Note: the PDK is modified. The flow below ran on IHP SG13G2 with a modified .lib file, in which the cells' delays, pin capacitances and power were randomly rescaled. The results are therefore not those of the original IHP SG13G2. The other PDK files (.lef, .gds, wire RC) are unchanged.

**config.mk**
```make
export PLATFORM = ihp-sg13g2
export DESIGN_NAME = crc_check_flat
export DESIGN_NICKNAME = d
export VERILOG_FILES = /design/src/rtl/crc_check_if.sv /design/src/rtl/crc_check.sv /design/src/flat_wrapper.sv
export SDC_FILE = /design/constraint.sdc
export NUM_CORES = 1
export LEC_CHECK = 0
export BUFFER_PORTS_ARGS = -buffer_cell sg13g2_buf_2
export CORE_MARGIN = 22
export CORE_UTILIZATION = 55
export DETAILED_ROUTE_END_ITERATION = 7
export GPL_TIMING_DRIVEN = 0
export LIB_FILES = /design/modified/sg13g2_stdcell_typ_1p20V_25C.lib
export PLACE_DENSITY = 0.86
export SLEW_MARGIN = 20
export SYNTH_ARGS = -nofsm -noshare
export SYNTH_HDL_FRONTEND = slang
export SYNTH_SLANG_ARGS = --single-unit
```
**constraint.sdc**
```tcl
create_clock -name clock -period 1.6 [get_ports clock]
set_clock_uncertainty 0.2 [all_clocks]
set_input_delay 0.32 -clock clock [delete_from_list [all_inputs] [get_ports clock]]
set_output_delay 0.32 -clock clock [all_outputs]
set_load 0.05 [all_outputs]
```
**src/rtl/crc_check_if.sv**
```systemverilog
// Handshake and result bundle for the serial CRC-16 checker.
// The master drives the bit stream and the slave (crc_check) returns the verdict.
interface crc_check_if;
   logic        start;
   logic        in_valid;
   logic        data;
   logic        busy;
   logic        done;
   logic        crc_ok;
   logic [15:0] calc_crc;
   logic [15:0] rx_crc;
   logic [7:0]  err_count;

   modport master (
      output start, in_valid, data,
      input  busy, done, crc_ok, calc_crc, rx_crc, err_count
   );

   modport slave (
      input  start, in_valid, data,
      output busy, done, crc_ok, calc_crc, rx_crc, err_count
   );
endinterface

```
**src/rtl/crc_check.sv**
```systemverilog
// Serial CRC-16 checker (x^16+x^15+1, seed FFFF): payload bits, then 16 received CRC bits MSB first.
// Define CRC_CHECK_ERRCNT_EN to build the saturating failed-frame counter; otherwise err_count is 0.
module crc_check #(
   parameter int PAYLOAD_BITS = 32
) (
   input logic        clock,
   input logic        reset_n,
   crc_check_if.slave bus
);

   localparam int CW = 10;

   typedef enum logic [1:0] {IDLE, PAYLOAD, CHECK, DONE} state_t;

   state_t          state_reg, state_next;
   logic [15:0]     r_reg, r_next;
   logic [15:0]     rx_reg, rx_next;
   logic [CW-1:0]   cnt_reg, cnt_next;
   logic            done_reg, done_next;
   logic            ok_reg, ok_next;
   logic [15:0]     r_step;
   logic [15:0]     rx_shift;
   logic            fb;

   // One Galois step of the LFSR for the current input bit.
   assign fb        = r_reg[15] ^ bus.data;
   assign r_step[0] = fb;
   assign r_step[15] = r_reg[14] ^ fb;
   generate
      for (genvar gi = 1; gi < 15; gi++) begin : g_shift
         assign r_step[gi] = r_reg[gi-1];
      end
   endgenerate

   assign rx_shift = {rx_reg[14:0], bus.data};

   always_comb begin
      state_next = state_reg;
      r_next     = r_reg;
      rx_next    = rx_reg;
      cnt_next   = cnt_reg;
      done_next  = 1'b0;
      ok_next    = ok_reg;
      // start has priority in every state: it (re)opens a frame and drops any bit offered with it
      if (bus.start) begin
         state_next = PAYLOAD;
         r_next     = 16'hFFFF;
         rx_next    = 16'h0000;
         cnt_next   = CW'(PAYLOAD_BITS);
         ok_next    = 1'b0;
      end else begin
         case (state_reg)
            PAYLOAD: begin
               if (bus.in_valid) begin
                  r_next   = r_step;
                  cnt_next = cnt_reg - CW'(1);
                  if (cnt_reg == CW'(1)) begin
                     state_next = CHECK;
                     cnt_next   = CW'(16);
                  end
               end
            end
            CHECK: begin
               if (bus.in_valid) begin
                  rx_next  = rx_shift;
                  cnt_next = cnt_reg - CW'(1);
                  if (cnt_reg == CW'(1)) begin
                     state_next = DONE;
                     done_next  = 1'b1;
                     ok_next    = (rx_shift == r_reg);
                  end
               end
            end
            DONE:    state_next = IDLE;
            default: state_next = IDLE;
         endcase
      end
   end

   always_ff @(posedge clock or negedge reset_n) begin
      if (!reset_n) begin
         state_reg <= IDLE;
         r_reg     <= 16'hFFFF;
         rx_reg    <= 16'h0000;
         cnt_reg   <= '0;
         done_reg  <= 1'b0;
         ok_reg    <= 1'b0;
      end else begin
         state_reg <= state_next;
         r_reg     <= r_next;
         rx_reg    <= rx_next;
         cnt_reg   <= cnt_next;
         done_reg  <= done_next;
         ok_reg    <= ok_next;
      end
   end

`ifdef CRC_CHECK_ERRCNT_EN
   logic [7:0] err_reg;

   // Counts on the same edge that raises done, so the count is current while done is high.
   always_ff @(posedge clock or negedge reset_n) begin
      if (!reset_n) begin
         err_reg <= 8'h00;
      end else if (done_next && !ok_next && (err_reg != 8'hFF)) begin
         err_reg <= err_reg + 8'h01;
      end
   end

   assign bus.err_count = err_reg;
`else
   assign bus.err_count = 8'h00;
`endif

   assign bus.busy     = (state_reg == PAYLOAD) || (state_reg == CHECK);
   assign bus.done     = done_reg;
   assign bus.crc_ok   = ok_reg;
   assign bus.calc_crc = r_reg;
   assign bus.rx_crc   = rx_reg;

endmodule

```
**src/flat_wrapper.sv**
```systemverilog
// flat-port wrapper written by rule: the top's interface ports become plain ports
module crc_check_flat 
#(
   parameter int PAYLOAD_BITS = 32
)
  (clock, reset_n, bus_start, bus_in_valid, bus_data, bus_busy, bus_done, bus_crc_ok, bus_calc_crc, bus_rx_crc, bus_err_count);
  crc_check_if bus_i ();
  input logic clock;
  input logic reset_n;
  input wire logic [$bits(bus_i.start)-1:0] bus_start;
  input wire logic [$bits(bus_i.in_valid)-1:0] bus_in_valid;
  input wire logic [$bits(bus_i.data)-1:0] bus_data;
  output wire logic [$bits(bus_i.busy)-1:0] bus_busy;
  output wire logic [$bits(bus_i.done)-1:0] bus_done;
  output wire logic [$bits(bus_i.crc_ok)-1:0] bus_crc_ok;
  output wire logic [$bits(bus_i.calc_crc)-1:0] bus_calc_crc;
  output wire logic [$bits(bus_i.rx_crc)-1:0] bus_rx_crc;
  output wire logic [$bits(bus_i.err_count)-1:0] bus_err_count;
  assign bus_i.start = bus_start;
  assign bus_i.in_valid = bus_in_valid;
  assign bus_i.data = bus_data;
  assign bus_busy = bus_i.busy;
  assign bus_done = bus_i.done;
  assign bus_crc_ok = bus_i.crc_ok;
  assign bus_calc_crc = bus_i.calc_crc;
  assign bus_rx_crc = bus_i.rx_crc;
  assign bus_err_count = bus_i.err_count;
  crc_check #(.PAYLOAD_BITS(PAYLOAD_BITS)) u_core (.clock(clock), .reset_n(reset_n), .bus(bus_i));
endmodule
```
**ihp-sg13g2_excerpts/config.mk**
```make
# From ihp-sg13g2/config.mk (excerpt)
# A value set with ?= is a default, which the design's own settings replace.
export DONT_USE_CELLS += \
sg13g2_lgcp_1 \
sg13g2_sighold \
sg13g2_slgcp_1 \
sg13g2_dfrbp_2
export MIN_ROUTING_LAYER    ?= Metal2
export MAX_ROUTING_LAYER    ?= Metal5
```
**ihp-sg13g2_excerpts/tech.lef**
```lef
# From ihp-sg13g2/lef/sg13g2_tech.lef (excerpt)
LAYER Metal1
  TYPE ROUTING ;
  DIRECTION HORIZONTAL ;
  PITCH 0.42 ;
  WIDTH 0.16 ;
END Metal1
LAYER Metal2
  TYPE ROUTING ;
  DIRECTION VERTICAL ;
  PITCH 0.48 ;
  WIDTH 0.20 ;
END Metal2
LAYER Metal3
  TYPE ROUTING ;
  DIRECTION HORIZONTAL ;
  PITCH 0.42 ;
  WIDTH 0.20 ;
END Metal3
LAYER Metal4
  TYPE ROUTING ;
  DIRECTION VERTICAL ;
  PITCH 0.48 ;
  WIDTH 0.20 ;
END Metal4
LAYER Metal5
  TYPE ROUTING ;
  DIRECTION HORIZONTAL ;
  PITCH 0.42 ;
  WIDTH 0.20 ;
END Metal5
# From ihp-sg13g2/lef/sg13g2_stdcell.lef (excerpt)
SITE CoreSite
  CLASS CORE ;
  SIZE 0.48 BY 3.78 ;
END CoreSite
```
**ihp-sg13g2_excerpts/setRC.tcl**
```tcl
# From ihp-sg13g2/setRC.tcl (excerpt)
# kohm/um and pF/um, for estimates until the routed wires are extracted.
set_layer_rc -layer Metal2 -resistance 2.53519E-03 -capacitance 1.69121E-04
set_layer_rc -layer Metal3 -resistance 1.54329E-03 -capacitance 1.82832E-04
set_layer_rc -layer Metal4 -resistance 6.31424E-04 -capacitance 1.66454E-04
set_layer_rc -layer Metal5 -resistance 6.84051E-04 -capacitance 8.57431E-05
set_wire_rc -signal -resistance 2.07259E-03 -capacitance 1.73072E-04
set_wire_rc -clock -resistance 2.48603E-03 -capacitance 1.44812E-04
```
**ihp-sg13g2_excerpts/modified/cells.lib**
```liberty
/* Modified .lib (not the original IHP SG13G2 values) */
/* Excerpt of the modified library that the flow read. Cells: for some kinds of gate, the type with
   the most total area after synthesis of the first run. Some cells of the worst setup path after
   synthesis of the first run are included. Some of that path's arcs have their delay table, with
   only the index points near the path's slews and loads. Of an arc's conditions, only those that
   set its delay on the path are kept. Further tables are examples, with their first few index
   points only. Everything else is left out. */
/* /design/modified/sg13g2_stdcell_typ_1p20V_25C.lib (modified) */
library (sg13g2_stdcell_typ_1p20V_25C) {
  delay_model : table_lookup;
  capacitive_load_unit (1,pf);
  leakage_power_unit : "1pW";
  time_unit : "1ns";
  voltage_unit : "1V";
  input_threshold_pct_fall : 50;
  input_threshold_pct_rise : 50;
  nom_voltage : 1.2;
  output_threshold_pct_fall : 50;
  output_threshold_pct_rise : 50;
  slew_lower_threshold_pct_fall : 20;
  slew_lower_threshold_pct_rise : 20;
  slew_upper_threshold_pct_fall : 80;
  slew_upper_threshold_pct_rise : 80;
  power_lut_template (POWER_7x7ds1) {
    variable_1 : input_transition_time;
    variable_2 : total_output_net_capacitance;
  }
  lu_table_template (TIMING_DELAY_7x7ds1) {
    variable_1 : input_net_transition;
    variable_2 : total_output_net_capacitance;
  }
  power_lut_template (passive_POWER_7x1ds1) {
    variable_1 : input_transition_time;
  }
  cell (sg13g2_a21oi_1) {
    area : 9.072;
    cell_leakage_power : 49.2251;
    pin (Y) {
      direction : "output";
      function : "!((A1*A2)+B1)";
      timing () {
        related_pin : "A1";
        timing_sense : negative_unate;
        timing_type : combinational;
        cell_rise (TIMING_DELAY_7x7ds1) {
          index_1 ("0.0186, 0.0966");
          index_2 ("0.001, 0.0234");
          values ( \
            "0.0469102, 0.178703", \
            "0.0726478, 0.211162" \
          );
        }
      }
      internal_power () {
        related_pin : "B1";
        rise_power (POWER_7x7ds1) {
          index_1 ("0.0186, 0.0966, 0.174");
          index_2 ("0.001, 0.0234");
          values ( \
            "0.00262369, 0.00314717", \
            "0.00255414, 0.00285601", \
            "0.00273431, 0.00276645" \
          );
        }
      }
    }
    pin (A1) {
      direction : "input";
      capacitance : 0.002381;
    }
    pin (A2) {
      direction : "input";
      capacitance : 0.0024091;
    }
    pin (B1) {
      direction : "input";
      capacitance : 0.00227385;
    }
  }
  cell (sg13g2_and3_1) {
    area : 12.7008;
    cell_leakage_power : 60.1314;
    pin (X) {
      direction : "output";
      function : "(A*B*C)";
      timing () {
        related_pin : "A";
        timing_sense : positive_unate;
        timing_type : combinational;
        cell_rise (TIMING_DELAY_7x7ds1) {
          index_1 ("0.0186, 0.0966");
          index_2 ("0.001, 0.0234");
          values ( \
            "0.0773143, 0.142337", \
            "0.104662, 0.170123" \
          );
        }
      }
    }
    pin (A) {
      direction : "input";
      capacitance : 0.00248501;
    }
    pin (B) {
      direction : "input";
      capacitance : 0.00246412;
    }
    pin (C) {
      direction : "input";
      capacitance : 0.00247203;
    }
  }
  cell (sg13g2_buf_1) {
    area : 7.2576;
    cell_leakage_power : 43.0236;
    pin (X) {
      direction : "output";
      function : "A";
      timing () {
        related_pin : "A";
        timing_sense : positive_unate;
        timing_type : combinational;
        cell_rise (TIMING_DELAY_7x7ds1) {
          index_1 ("0.0186, 0.0966");
          index_2 ("0.001, 0.0234, 0.039");
          values ( \
            "0.0651082, 0.151063, 0.208147", \
            "0.108696, 0.195489, 0.252666" \
          );
        }
      }
    }
    pin (A) {
      direction : "input";
      capacitance : 0.00190125;
    }
  }
  cell (sg13g2_dfrbpq_1) {
    area : 48.9888;
    cell_leakage_power : 188.891;
    pin (Q) {
      direction : "output";
      function : "IQ";
      timing () {
        related_pin : "CLK";
        timing_sense : non_unate;
        timing_type : rising_edge;
        cell_rise (TIMING_DELAY_7x7ds1) {
          index_1 ("0.0186, 0.0966");
          index_2 ("0.001, 0.0234");
          values ( \
            "0.137555, 0.194969", \
            "0.170617, 0.228538" \
          );
        }
      }
    }
    pin (CLK) {
      direction : "input";
      capacitance : 0.00249271;
      internal_power () {
        rise_power (passive_POWER_7x1ds1) {
          index_1 ("0.0186, 0.0966");
          values ( \
            "0.0133666, 0.0128992" \
          );
        }
      }
    }
    pin (D) {
      direction : "input";
      capacitance : 0.00127766;
    }
    pin (RESET_B) {
      direction : "input";
      capacitance : 0.00457799;
    }
    ff (IQ,IQN) {
      clear : "RESET_B'";
      clocked_on : "CLK";
      next_state : "D";
    }
  }
  cell (sg13g2_inv_1) {
    area : 5.4432;
    cell_leakage_power : 28.3514;
    pin (Y) {
      direction : "output";
      function : "!(A)";
      timing () {
        related_pin : "A";
        timing_sense : negative_unate;
        timing_type : combinational;
        cell_rise (TIMING_DELAY_7x7ds1) {
          index_1 ("0.0186, 0.0966, 0.174");
          index_2 ("0.001, 0.0234");
          values ( \
            "0.0170687, 0.0704644", \
            "0.0330617, 0.105725", \
            "0.0410512, 0.133655" \
          );
        }
      }
    }
    pin (A) {
      direction : "input";
      capacitance : 0.00223661;
    }
  }
  cell (sg13g2_mux2_1) {
    area : 18.144;
    cell_leakage_power : 120.706;
    pin (X) {
      direction : "output";
      function : "(!S*A0)+(S*A1)";
      timing () {
        related_pin : "A0";
        timing_sense : positive_unate;
        timing_type : combinational;
        cell_rise (TIMING_DELAY_7x7ds1) {
          index_1 ("0.0186, 0.0966, 0.174");
          index_2 ("0.001, 0.0234, 0.039");
          values ( \
            "0.087094, 0.164946, 0.213881", \
            "0.126244, 0.204463, 0.253504", \
            "0.152886, 0.232089, 0.281288" \
          );
        }
      }
    }
    pin (A0) {
      direction : "input";
      capacitance : 0.00247469;
    }
    pin (A1) {
      direction : "input";
      capacitance : 0.0025673;
    }
    pin (S) {
      direction : "input";
      capacitance : 0.00449478;
    }
  }
  cell (sg13g2_nand2_1) {
    area : 7.2576;
    cell_leakage_power : 43.8726;
    pin (Y) {
      direction : "output";
      function : "!(A*B)";
      internal_power () {
        related_pin : "B";
        rise_power (POWER_7x7ds1) {
          index_1 ("0.0186, 0.0966");
          index_2 ("0.001, 0.0234, 0.039");
          values ( \
            "0.00299231, 0.00321864, 0.00318078", \
            "0.0027583, 0.00300982, 0.00301779" \
          );
        }
      }
    }
    pin (A) {
      direction : "input";
      capacitance : 0.00216445;
    }
    pin (B) {
      direction : "input";
      capacitance : 0.00223359;
    }
  }
  cell (sg13g2_nand4_1) {
    area : 10.8864;
    pin (Y) {
      direction : "output";
      function : "!(A*B*C*D)";
      timing () {
        related_pin : "B";
        timing_sense : negative_unate;
        timing_type : combinational;
        cell_fall (TIMING_DELAY_7x7ds1) {
          index_1 ("0.6408, 1.263, 2.5074");
          index_2 ("0.001, 0.0234");
          values ( \
            "0.208395, 0.53185", \
            "0.272984, 0.693213", \
            "0.374022, 0.929404" \
          );
        }
      }
    }
    pin (A) {
      direction : "input";
      capacitance : 0.00215327;
    }
    pin (B) {
      direction : "input";
      capacitance : 0.00225775;
    }
    pin (C) {
      direction : "input";
      capacitance : 0.0022718;
    }
    pin (D) {
      direction : "input";
      capacitance : 0.00224951;
    }
  }
  cell (sg13g2_nor2_1) {
    area : 7.2576;
    cell_leakage_power : 56.388;
    pin (Y) {
      direction : "output";
      function : "!(A+B)";
      timing () {
        related_pin : "B";
        timing_sense : negative_unate;
        timing_type : combinational;
        cell_rise (TIMING_DELAY_7x7ds1) {
          index_1 ("0.0186, 0.0966");
          index_2 ("0.001, 0.0234");
          values ( \
            "0.0382792, 0.181315", \
            "0.0629838, 0.219443" \
          );
        }
      }
    }
    pin (A) {
      direction : "input";
      capacitance : 0.0022501;
    }
    pin (B) {
      direction : "input";
      capacitance : 0.0021601;
    }
  }
  cell (sg13g2_o21ai_1) {
    area : 9.072;
    cell_leakage_power : 59.5208;
    pin (Y) {
      direction : "output";
      function : "!((A1+A2)*B1)";
      timing () {
        related_pin : "A1";
        timing_sense : negative_unate;
        timing_type : combinational;
        cell_rise (TIMING_DELAY_7x7ds1) {
          index_1 ("0.0186, 0.0966");
          index_2 ("0.001, 0.0234, 0.039");
          values ( \
            "0.0675099, 0.225863, 0.334294", \
            "0.0963018, 0.258592, 0.367309" \
          );
        }
      }
    }
    pin (A1) {
      direction : "input";
      capacitance : 0.00249495;
    }
    pin (A2) {
      direction : "input";
      capacitance : 0.00247204;
    }
    pin (B1) {
      direction : "input";
      capacitance : 0.00237513;
    }
  }
  cell (sg13g2_or4_1) {
    area : 14.5152;
    cell_leakage_power : 99.2872;
    pin (X) {
      direction : "output";
      function : "(A+B+C+D)";
      timing () {
        related_pin : "A";
        timing_sense : positive_unate;
        timing_type : combinational;
        cell_rise (TIMING_DELAY_7x7ds1) {
          index_1 ("0.0186, 0.0966");
          index_2 ("0.001, 0.0234");
          values ( \
            "0.0803845, 0.163257", \
            "0.13165, 0.21434" \
          );
        }
      }
    }
    pin (A) {
      direction : "input";
      capacitance : 0.00183737;
    }
    pin (B) {
      direction : "input";
      capacitance : 0.00177298;
    }
    pin (C) {
      direction : "input";
      capacitance : 0.00174972;
    }
    pin (D) {
      direction : "input";
      capacitance : 0.00169143;
    }
  }
  cell (sg13g2_tielo) {
    area : 7.2576;
    cell_leakage_power : 23.1392;
    pin (L_LO) {
      direction : "output";
      function : "0";
    }
  }
  cell (sg13g2_xnor2_1) {
    area : 14.5152;
    cell_leakage_power : 101.279;
    pin (Y) {
      direction : "output";
      function : "!(A^B)";
    }
    pin (A) {
      direction : "input";
      capacitance : 0.00545314;
    }
    pin (B) {
      direction : "input";
      capacitance : 0.00493566;
    }
  }
  cell (sg13g2_xor2_1) {
    area : 14.5152;
    pin (X) {
      direction : "output";
      function : "(A^B)";
      timing () {
        related_pin : "B";
        timing_sense : positive_unate;
        timing_type : combinational;
        when : "!A";
        cell_fall (TIMING_DELAY_7x7ds1) {
          index_1 ("0.0966, 0.174, 0.3294, 0.6408");
          index_2 ("0.001, 0.0234, 0.039");
          values ( \
            "0.15144, 0.235621, 0.283535", \
            "0.180135, 0.266433, 0.314921", \
            "0.220815, 0.311326, 0.359906", \
            "0.274405, 0.374123, 0.423675" \
          );
        }
      }
    }
    pin (A) {
      direction : "input";
      capacitance : 0.00557291;
    }
    pin (B) {
      direction : "input";
      capacitance : 0.00498154;
    }
  }
}
```
Results with the modified .lib:
# After elaboration in Yosys (flattened, before gate mapping)

Index checks and enable logic that the tools add are counted.

Add/subtract/negate cells: 1
Multiply operators: 0
Divide/modulo/power cells: 0
Magnitude comparators: 0
Equality and inequality tests: 8
Shift operators: 0
Mux-type cells: 25
Bitwise logic cells: 2
Reductions and logical operators: 11

Operators by type and width:

| operator                                              | number |
|---|---|
| two-way mux 16 bit                                    | 6 |
| two-way mux 10 bit                                    | 4 |
| case mux 10 bit (2 select lines)                      | 1 |
| equality test 16 bit                                  | 1 |
| equality test 10 x 1 -> 1 bit, second input constant  | 1 |
| two-way mux 2 bit                                     | 5 |
| subtractor 10 x 1 -> 10 bit, second input constant    | 1 |
| two-way mux 1 bit                                     | 8 |
| nonzero test 2 bit                                    | 4 |
| inequality test 3 x 2 -> 1 bit, second input constant | 2 |
| inequality test 3 bit, second input constant          | 2 |
| AND reduction 3 bit                                   | 2 |
| case mux 2 bit (2 select lines)                       | 1 |
| AND reduction 2 bit                                   | 2 |
| AND reduction 4 bit                                   | 1 |
| nonzero test 3 bit                                    | 1 |
| equality test 2 x 1 -> 1 bit, second input constant   | 1 |
| equality test 2 bit, second input constant            | 1 |
| XOR 1 bit                                             | 2 |
| logical OR 1 bit                                      | 1 |

Bits in registers: 46
Bits in latches: 0
Memory bits (writable): 0
ROM bits: 0
Input port bits: 5
Output and inout bits: 43
Memories: 0

# Logic depth before layout (Yosys ltp)

Gate-level depths: netlist of the first run.

Depth in word-level cells: 5
Depth in mapped cells: 6
Gate-level depth less buffers: 4

# Worst setup path before layout of the first run

Ideal clock, no wire load.

Path type: register to register
From: register u_core.state_reg[1]
To: register u_core.cnt_reg[6]
Arrival: 1.353 ns
Path slack: -0.063 ns
Stages on the path, launching flop included: 5
Path buffers: 0
Clock period less this slack: 1.663 ns
Cell sequence: dfrbpq_1 -> xor2_1 -> nand4_1 -> xor2_1 -> nor2_1

Longest elaborated chain between the ends: 3
Elaborated cells on any way between the ends: 8
Those cells by class: eq/ne: 4; mux: 2; reduce/logical: 2

RTL lines:

| what                                                                       | line            | text |
|---|---|---|
| start: declaration                                                         | crc_check.sv:15 | `state_t state_reg, state_next;` |
| start signal: assignment                                                   | crc_check.sv:89 | `state_reg <= state_next;` |
| equality test 2 x 1 -> 1 bit / equality test 2 bit (equally long branches) | crc_check.sv:52 | `case (state_reg)` |
| inequality test 3 bit (no line), or another cell as far along              | --              |  |
| AND reduction 3 bit (no line) / two-way mux 10 bit (equally long branches) | --              |  |
| end signal: assignment                                                     | crc_check.sv:92 | `cnt_reg <= cnt_next;` |
| end: declaration                                                           | crc_check.sv:18 | `logic [CW-1:0] cnt_reg, cnt_next;` |

Parallel ways exist; a longest one is shown, timed or not.
A chain may end at the register's enable or synchronous reset.

# Worst setup path in the final report of the first run

From: input port bus_in_valid
To: register u_core.rx_reg[10], in the netlist u_core.bus.rx_crc[10]

Longest elaborated chain between the ends: 2

RTL lines:

| what                          | line               | text |
|---|---|---|
| start: declaration            | flat_wrapper.sv:11 | `input wire logic [$bits(bus_i.in_valid)-1:0] bus_in_valid;` |
| nonzero test 2 bit (no line)  | --                 |  |
| AND reduction 2 bit (no line) | --                 |  |
| end signal: assignment        | crc_check.sv:91    | `rx_reg <= rx_next;` |
| end: declaration              | crc_check.sv:17    | `logic [15:0] rx_reg, rx_next;` |

Every way passes these cells.

# Use of the excerpt's cells after synthesis of the first run

Cells by type:

| cell type                     | number | area (um^2) |
|---|---|---|
| dfrbpq_1                      | 46     | 2253.5 |
| nand2_1                       | 64     | 464.5 |
| a21oi_1                       | 35     | 317.5 |
| xnor2_1                       | 19     | 275.8 |
| buf_1                         | 18     | 130.6 |
| inv_1                         | 20     | 108.9 |
| nor2_1                        | 15     | 108.9 |
| mux2_1                        | 4      | 72.6 |
| nand4_1                       | 4      | 43.5 |
| xor2_1                        | 3      | 43.5 |
| or4_1                         | 2      | 29.0 |
| o21ai_1                       | 3      | 27.2 |
| and3_1                        | 1      | 12.7 |
| tielo                         | 1      | 7.3 |
| types not in the excerpt (14) | 35     | 400.9 |
| total                         | 270    | 4296.4 |

# Slew, load and delay along the worst setup path after synthesis of the first run

Ideal clock, no wire load.

Path type: register to register
Launch clock arrival: 0.0000 ns

Arc by arc:

| cell type | arc      | transitions  | input transition (ns) | output load (pF) | cell delay (ns) | arrival at the output (ns) |
|---|---|---|---|---|---|---|
| dfrbpq_1  | CLK -> Q | rise -> rise | 0.0000                | 0.0163           | 0.1688          | 0.1688 |
| xor2_1    | A -> X   | rise -> rise | 0.0667                | 0.0666           | 0.6450          | 0.8137 |
| nand4_1   | B -> Y   | rise -> fall | 0.7672                | 0.0049           | 0.2813          | 1.0950 |
| xor2_1    | B -> X   | fall -> fall | 0.2143                | 0.0021           | 0.1950          | 1.2900 |
| nor2_1    | B -> Y   | fall -> rise | 0.0908                | 0.0013           | 0.0630          | 1.3530 |

Arrival: 1.3530 ns
Data required time: 1.2901 ns
Path slack: -0.0629 ns

Results with the modified .lib:
==> results of run 1 <==
## worst max-delay path, cell delays in order
cell,delay (ns)
buf_2,0.08
buf_2,0.12
buf_2,0.16
and3_1,0.12
buf_2,0.10
buf_2,0.16
buf_2,0.14
buf_2,0.15
nand2_1,0.09
a21oi_1,0.07
## repair_timing
action,CTS,global route
setup endpoints to repair,9,9
pin swaps,1,0
setup buffers,1,0
gates resized for setup,2,2
## per-stage QoR
step | instance area (um^2) | utilization, %
2_1_floorplan | 4360 | -
4_1_cts | 5030 | 65.9
3_5_place_dp | 4840 | 63.4
3_3_place_gp | 4700 | 61.6
6_report | 5030 | 65.9
5_1_grt | 5030 | 65.9
## cell families (layout without fill, tap and decap cells)
| family | after synthesis | after routing |
|---|---|---|
| AND/OR/NAND/NOR | 112 | 112 |
| flip-flops | 46 | 46 |
| AO/OA/AOI/OAI | 43 | 43 |
| buffers and inverters | 42 | 116 |
| XOR/XNOR | 22 | 22 |
| multiplexers | 4 | 4 |
| other | 1 | 8 |
## worst max path at each step
stage / from / to / slack, ns / depth (start not counted)
after CTS: bus_in_valid / u_core.bus.rx_crc[10] / 0.04 / 10
after floorplan: u_core.state_reg[0] / u_core.cnt_reg[8] / -0.05 / 4
after detailed placement: bus_in_valid / u_core.bus.rx_crc[10] / -0.42 / 10
after global routing: bus_in_valid / u_core.bus.rx_crc[10] / 0.02 / 10
final: bus_in_valid / u_core.bus.rx_crc[10] / 0.1 / 10
after global placement: bus_in_valid / u_core.bus.rx_crc[15] / 0.08 / 7
## area by class of cell
| class | instances | area, um^2 |
|---|---|---|
| buffer | 22 | 167 |
| sequential | 46 | 2260 |
| fill | 400 | 2600 |
| tie | 8 | 58.1 |
| timing repair buffer | 58 | 497 |
| inverter | 20 | 109 |
| multi-input combinational | 181 | 1770 |
| clock buffer | 14 | 167 |
| clock inverter | 2 | 10.9 |
## Yosys cell counts (all sizes together)
cell	number	area, um^2
or3	1	12.7
o21ai	3	27.2
inv	20	109
buf	22	167
or4	2	29.0
or2	2	18.1
a21o	2	25.4
xnor2	19	276
nand2b	4	36.3
nor4	8	120
and3	1	12.7
nand2	64	464
nand3b	4	50.8
a21oi	36	332
mux2	4	72.6
nor2	16	120
nor2b	3	27.2
xor2	3	43.5
nand4	4	43.5
a22oi	2	21.7
dfrbpq	46	2250
nand3	1	9.07
tielo	1	7.26
nor3	2	18.1
## layer usage
layer | vias up | part of all wire [%]
Metal1 | 1058 | -
Metal2 | 930 | 53
Metal3 | 39 | 44
Metal4 | 0 | 3.4
Metal5 | - | 0
## where the power goes
group	switching, W	total, W	internal [W]
Combinational	0.000121	0.000234	0.000113
Clock	0.000245	0.000623	0.000378
Sequential	0.0000270	0.00195	0.00193
==> metrics.md, run 1 <==
| Metric | Value |
|---|---|
| Max Freq | `0.665 GHz` |
| Final setup vio count | `0` |
| Area delta synth->final | `17.1%` |
| DRT Pass-1 Iters | `4` |
| RSZ-0062 raised after global routing | `false` |
| Hold EP | `u_core.bus.rx_crc[0]` |
| Reg2Reg Setup Slack | `roughly 0.16 ns` |
| Vias per std cell | `between 5 and 6` |
| Initial core utilization | `between 50% and 60%` |
| Post-route ant nets | `0` |
| Setup TNS | `0 ns` |
| Synthesis Warnings | `1` |
| Antenna cells | `0` |
| CP Class | `in -> reg` |
| Sequential area share after synthesis | `52.5%` |
| GR Metal3 Demand/Resource | `roughly 11%` |
| All-Layer GR Usage | `under 10%` |
| Reg2reg end | `u_core.state_reg[0]` |
| Reg clk slew, reported paths | `0.06 ns` |
| Grt total ovfl | `0` |
| Total CTS buffers | `9` |
| Min-delay src | `bus_data` |
| Pins over their fanout limit | `0` |
| CTS Buffer Depth | `2` |
| Hold_buf cts | `0` |
| Leak Pwr | `about 75 nW` |
| Syn Inst Count | `270` |
| Worst hold slack | `0.0482 ns` |
| Root buf cell | `buf_4` |
| Post-Syn Area per Cell | `15.9 um^2` |
| Boundary pin count | `48` |
| WHS Path Cells | `3` |
| N_taps | `0` |
| Final Hold Viols | `0` |
| Final Critical Period | `1.50 ns` |
| Initial DRC count | `91` |
| DR WL Metal3 | `between 3000 and 4000 um` |
| CTS H-tree lvls | `3` |
| Initial antenna violation count | `0` |
| Required time worst endpoint | `around 1.6 ns` |
| Maximum VDD drop | `about 3.8 mV` |
| WL final | `around 9000 um` |
| Chip height | `132 um` |
| First-pass GRT wire length | `about 14000 um` |
| R2R depth | `4` |
| Mux contribution to synthesized area | `1.69%` |
| PwrDens | `about 560 nW/um^2` |
| Slew Limit Fails | `0` |
| Largest family of logic cells by synthesized area | `simple AND/OR/NAND/NOR gates` |
| Most common cell after layout, fill and taps aside | `nand2_1` |
| Worst r2r src | `u_core.cnt_reg[4]` |
| DPL Wire Length | `between 6000 and 7000 um` |
| Metal2 usage | `between 10% and 20%` |
| Non-filler instance count after layout | `~350` |
| Vias in the first global route | `about 2.1k` |
| Most frequent cells in the layout | `64 x nand2_1, 46 x buf_2, 44 x dfrbpq_1` |
| MaxCap Viol Count | `0` |
| Simple-Gate Fraction of Synth Area | `roughly 22%` |
| Yosys reg bits | `46` |
| Wl on Metal2 | `around 4700 um` |
| Sink Count | `46` |
| TritonCTS clock tree | `done` |
| Synth cell types | `28` |
| WL Metal4 | `around 300 um` |
| Post-synthesis xor/xnor area fraction | `under 10%` |
| DIE AREA | `17500 um^2` |
| Status | `completed` |
| GPL Wtd Cong | `approximately 0.57` |
| Most crowded layer after global routing | `Metal2` |
| Final Power | `~0.0028 W` |
| Fraction of layout cells with a size suffix above 1 | `roughly 18%` |
| Core Area | `between 7000 and 8000 um^2` |
| IO Port Bufs | `38` |
| Final net count | `351` |
| Drt drc | `0` |
| Critical Path Start Type | `input port` |
| Post-synthesis compound-gate area fraction | `a little under a tenth` |
| Setup WS post-layout | `about 0.095 ns` |
| FP Rows | `23` |
| Worst path arrival time | `around 1.5 ns` |
| Largest net degree at the start of global routing | `9` |
| Slew HR | `between 80% and 90%` |
| GRT Metal4 Usage | `less than 1%` |
| Critical-path maximum fanout | `8` |
| Clock Latency Late Sink | `about 0.31 ns` |
| WL/cell | `25.2 um` |
| Worst Max-Slew Pin Slew | `approximately 0.30 ns` |
| Worst Hold Class | `in -> reg` |
| Setup crit end kind | `flop` |
| Vias post-DR | `between 2k and 2.5k` |
| Fin crit share | `about 94%` |
| Die X | `132 um` |
| DP Cell Count | `334` |
| Pre-CTS setup slack | `-0.424 ns` |
| Netlist Area Pre-Place | `between 4000 and 5000 um^2` |
(Power assumes the default switching activity.)
==> inputs of run 2 (changes only) <==
--- a/config.mk
+++ b/config.mk
@@ -7,11 +7,11 @@
 export LEC_CHECK = 0
 export BUFFER_PORTS_ARGS = -buffer_cell sg13g2_buf_2
 export CORE_MARGIN = 22
-export CORE_UTILIZATION = 55
+export CORE_UTILIZATION = 50
 export DETAILED_ROUTE_END_ITERATION = 7
 export GPL_TIMING_DRIVEN = 0
 export LIB_FILES = /design/modified/sg13g2_stdcell_typ_1p20V_25C.lib
-export PLACE_DENSITY = 0.86
+export PLACE_DENSITY = 0.82
 export SLEW_MARGIN = 20
 export SYNTH_ARGS = -nofsm -noshare
 export SYNTH_HDL_FRONTEND = slang
==> constraint.sdc (replaced) <==
create_clock -name clock -period 1.2 [get_ports clock]
set_clock_uncertainty 0.2 [all_clocks]
set_input_delay 0.24 -clock clock [delete_from_list [all_inputs] [get_ports clock]]
set_output_delay 0.24 -clock clock [all_outputs]
set_load 0.05 [all_outputs]
Results with the modified .lib:
==> run 2 against run 1 <==
  * Critical endpoint is now u_core.bus.rx_crc[8]
  * Sequential share of layout area shrank 6.1 points
  * Sequential cell count stayed put
  * Global-route usage grew 0.11 points
  * The flow now finishes with violations (setup timing)
  * Critical path type is now reg -> reg
  * Hold slack improved by 0.026 ns
  * First-iteration DRC count is 26% higher
  * Largest power group unchanged
==> metrics.md, run 2 (synthesis results as in run 1) <==
| Metric | Value |
|---|---|
| DPL Wire Length | `6770 um (-1.5%)` |
| Final setup vio count | `37 (+37)` |
| Hold EP | `u_core.bus.crc_ok` |
| MaxCap Viol Count | `0 (unchanged)` |
| Slowest library cell on the worst path | `dfrbpq_2` |
| Final net count | `370 (+5.4%)` |
| Clock share of power | `21.2% (-1.0 points)` |
| First-pass GRT wire length | `14700 um (+5.1%)` |
| Critical Path Start Type | `flop` |
| Sequential power share | `67.6% (-1.9 points)` |
| CTS Buffer Depth | `2 (unchanged)` |
| Vias per std cell | `5.85 (+1.4%)` |
| Min-delay src | `bus_start` |
| CP Class | `reg -> reg` |
| R2R depth | `9 (+5)` |
| Fin crit share | `115%` |
| Slew HR | `87.6% (-0.53 points)` |
| Utilization after layout | `69.9% (+4.0 points)` |
| Psw | `0.000551 W (+40%)` |
| WL final | `9960 um (+13%)` |
| IO Port Bufs | `38 (unchanged)` |
| Maximum VDD drop | `4.51 mV (+19%)` |
| Core Area | `8360 um^2 (+9.5%)` |
| Fraction of layout cells with a size suffix above 1 | `29.0% (+11 points)` |
| Max Freq | `between 0.7 and 0.8 GHz` |
| DRT Pass-1 Iters | `4 (unchanged)` |
| RSZ-0062 raised after global routing | `true` |
| Worst path arrival time | `1.37 ns (-0.14 ns)` |
| Status | `complete, but fails checks` |
| Internal | `0.00331 W (+37%)` |
| Slew Limit Fails | `0 (unchanged)` |
| Most frequent cells in the layout | `55 x nand2_1, 39 x dfrbpq_1, 38 x buf_1` |
| Critical-path maximum fanout | `8 (unchanged)` |
| Sink Count | `46 (unchanged)` |
| Setup crit end kind | `flop` |
| Chip height | `137 um (+3.3%)` |
| Worst hold slack | `0.0745 ns (+0.0262 ns)` |
| Total CTS buffers | `9 (unchanged)` |
| Final Critical Period | `about 1.4 ns` |
| Initial antenna violation count | `0 (unchanged)` |
| CTS H-tree lvls | `3 (unchanged)` |
| Gate power share | `11.3% (+3.0 points)` |
| Worst r2r src | `u_core.state_reg[1]` |
| Post-route ant nets | `0 (unchanged)` |
| Root buf cell | `buf_4` |
| Most common cell after layout, fill and taps aside | `nand2_1` |
| Vias post-DR | `2160 (+6.6%)` |
| Pins over their fanout limit | `0 (unchanged)` |
| Boundary pin count | `48 (unchanged)` |
| Area delta synth->final | `36.1%` |
| Initial DRC count | `115 (+26%)` |
| Leak Pwr | `84.4 nW (+13%)` |
| All-Layer GR Usage | `7.32% (+0.11 points)` |
| Grt total ovfl | `0 (unchanged)` |
| Worst Hold Class | `in -> reg` |
| WL/cell | `27.0 um (+7.2%)` |
| Pre-CTS setup slack | `-0.759 ns (-0.336 ns)` |
| Switching part of the total | `14.3% (+0.28 points)` |
| Reg2Reg Setup Slack | `-0.18 ns (-0.34 ns)` |
| DIE AREA | `18700 um^2 (+6.6%)` |
| Worst Max-Slew Pin Slew | `0.310 ns (+0.0132 ns)` |
| Setup TNS | `-2.83 ns (-2.83 ns)` |
| PwrDens | `660 nW/um^2 (+18%)` |
| Final Hold Viols | `0 (unchanged)` |
| WHS Path Cells | `3 (unchanged)` |
| Vias in the first global route | `2122 (+0.95%)` |
| FP Rows | `24 (+4.3%)` |
| Setup WS post-layout | `-0.175 ns (-0.271 ns)` |
| CP peak stage delay | `0.18 ns (+0.02 ns)` |
| Reg clk slew, reported paths | `0.06 ns (about the same)` |
| TritonCTS clock tree | `done` |
| N_taps | `0 (unchanged)` |
| Largest net degree at the start of global routing | `9 (unchanged)` |
| Failing checks | `setup timing` |
| Crit-path cells | `buf_2 > buf_2 > buf_1 > and3_2 > buf_8 > buf_16 > buf_16 > nand2_1 > a21oi_2` |
| Initial core utilization | `51.4% (-4.9 points)` |
| GPL Wtd Cong | `0.516 (-9.3%)` |
| Die X | `137 um (+3.3%)` |
| Antenna cells | `0 (unchanged)` |
| Drt drc | `0 (unchanged)` |
| Reg2reg end | `u_core.bus.rx_crc[8]` |
| Clock Latency Late Sink | `0.31 ns (about the same)` |
| Required time worst endpoint | `1.20 ns (-0.40 ns)` |
## run 2: cell types whose count changed in the layout (fill, tap and decap cells not counted), sizes merged
cell         delta
buf            +17
dlygate4sd3     +1
## run 2: worst max-delay path by stage
stage / from / to / slack (ns) / depth (start not counted)
global placement: bus_in_valid / u_core.bus.rx_crc[15] / -0.24 / 7
CTS: u_core.state_reg[1] / bus_busy / -0.18 / 2
finish: u_core.state_reg[1] / u_core.bus.rx_crc[8] / -0.18 / 9
floorplan: u_core.state_reg[0] / u_core.cnt_reg[8] / -0.44 / 4
detailed placement: bus_in_valid / u_core.bus.rx_crc[13] / -0.76 / 10
global route: u_core.state_reg[0] / bus_busy / -0.23 / 3
## run 2: what timing repair did
item,CTS,global route
endpoints found under the hold margin,1,0
gates cloned,0,0
hold buffers,1,0
pin swaps,14,9
setup endpoints to repair,45,77
setup buffers,15,6
resized for setup,51,59
## run 2: worst max-delay path, delay by kind of cell (launching register included)
kind,cells,cell delay [ns]
AO/OA/AOI/OAI,1,0.09
buffers and inverters,6,0.59
flip-flops,1,0.18
AND/OR/NAND/NOR,2,0.20
## run 2: power groups by stage
stage	Clock (W)	Combinational, W	Sequential [W]
final	0.000818	0.000435	0.00261
after detailed placement	0	0.000310	0.00265
after CTS	0.000826	0.000368	0.00260
after floorplan	0	0.000225	0.00264
after global placement	0	0.000283	0.00264
after global routing	0.000885	0.000461	0.00261
## run 2: final cells by class
| class | count | area [um^2] |
|---|---|---|
| fill | 366 | 2510 |
| inverter | 20 | 109 |
| clock buffer | 13 | 160 |
| timing repair buffer | 79 | 1160 |
| multi-input combinational | 181 | 1870 |
| tie | 8 | 58.1 |
| clock inverter | 2 | 10.9 |
| buffer | 20 | 212 |
| sequential | 46 | 2270 |
## run 2: metrics by stage
step,area [um^2],power (W),std cells
2_1_floorplan,4360,0.00286,277
3_3_place_gp,4700,0.00293,315
3_5_place_dp,4840,0.00296,334
4_1_cts,5430,0.00380,363
5_1_grt,5850,0.00396,369
6_report,5850,0.00386,369
## run 2: metal layers
| metal | up-vias | part of all wire (%) | global-route usage [%] | routed length [um] |
|---|---|---|---|---|
| Metal1 | 1094 | - | - | - |
| Metal2 | 1005 | 54 | 19.4 | 5420 |
| Metal3 | 59 | 42 | 10.8 | 4170 |
| Metal4 | 2 | 3.6 | 0.208 | 362 |
| Metal5 | - | 0.12 | 0 | 12 |
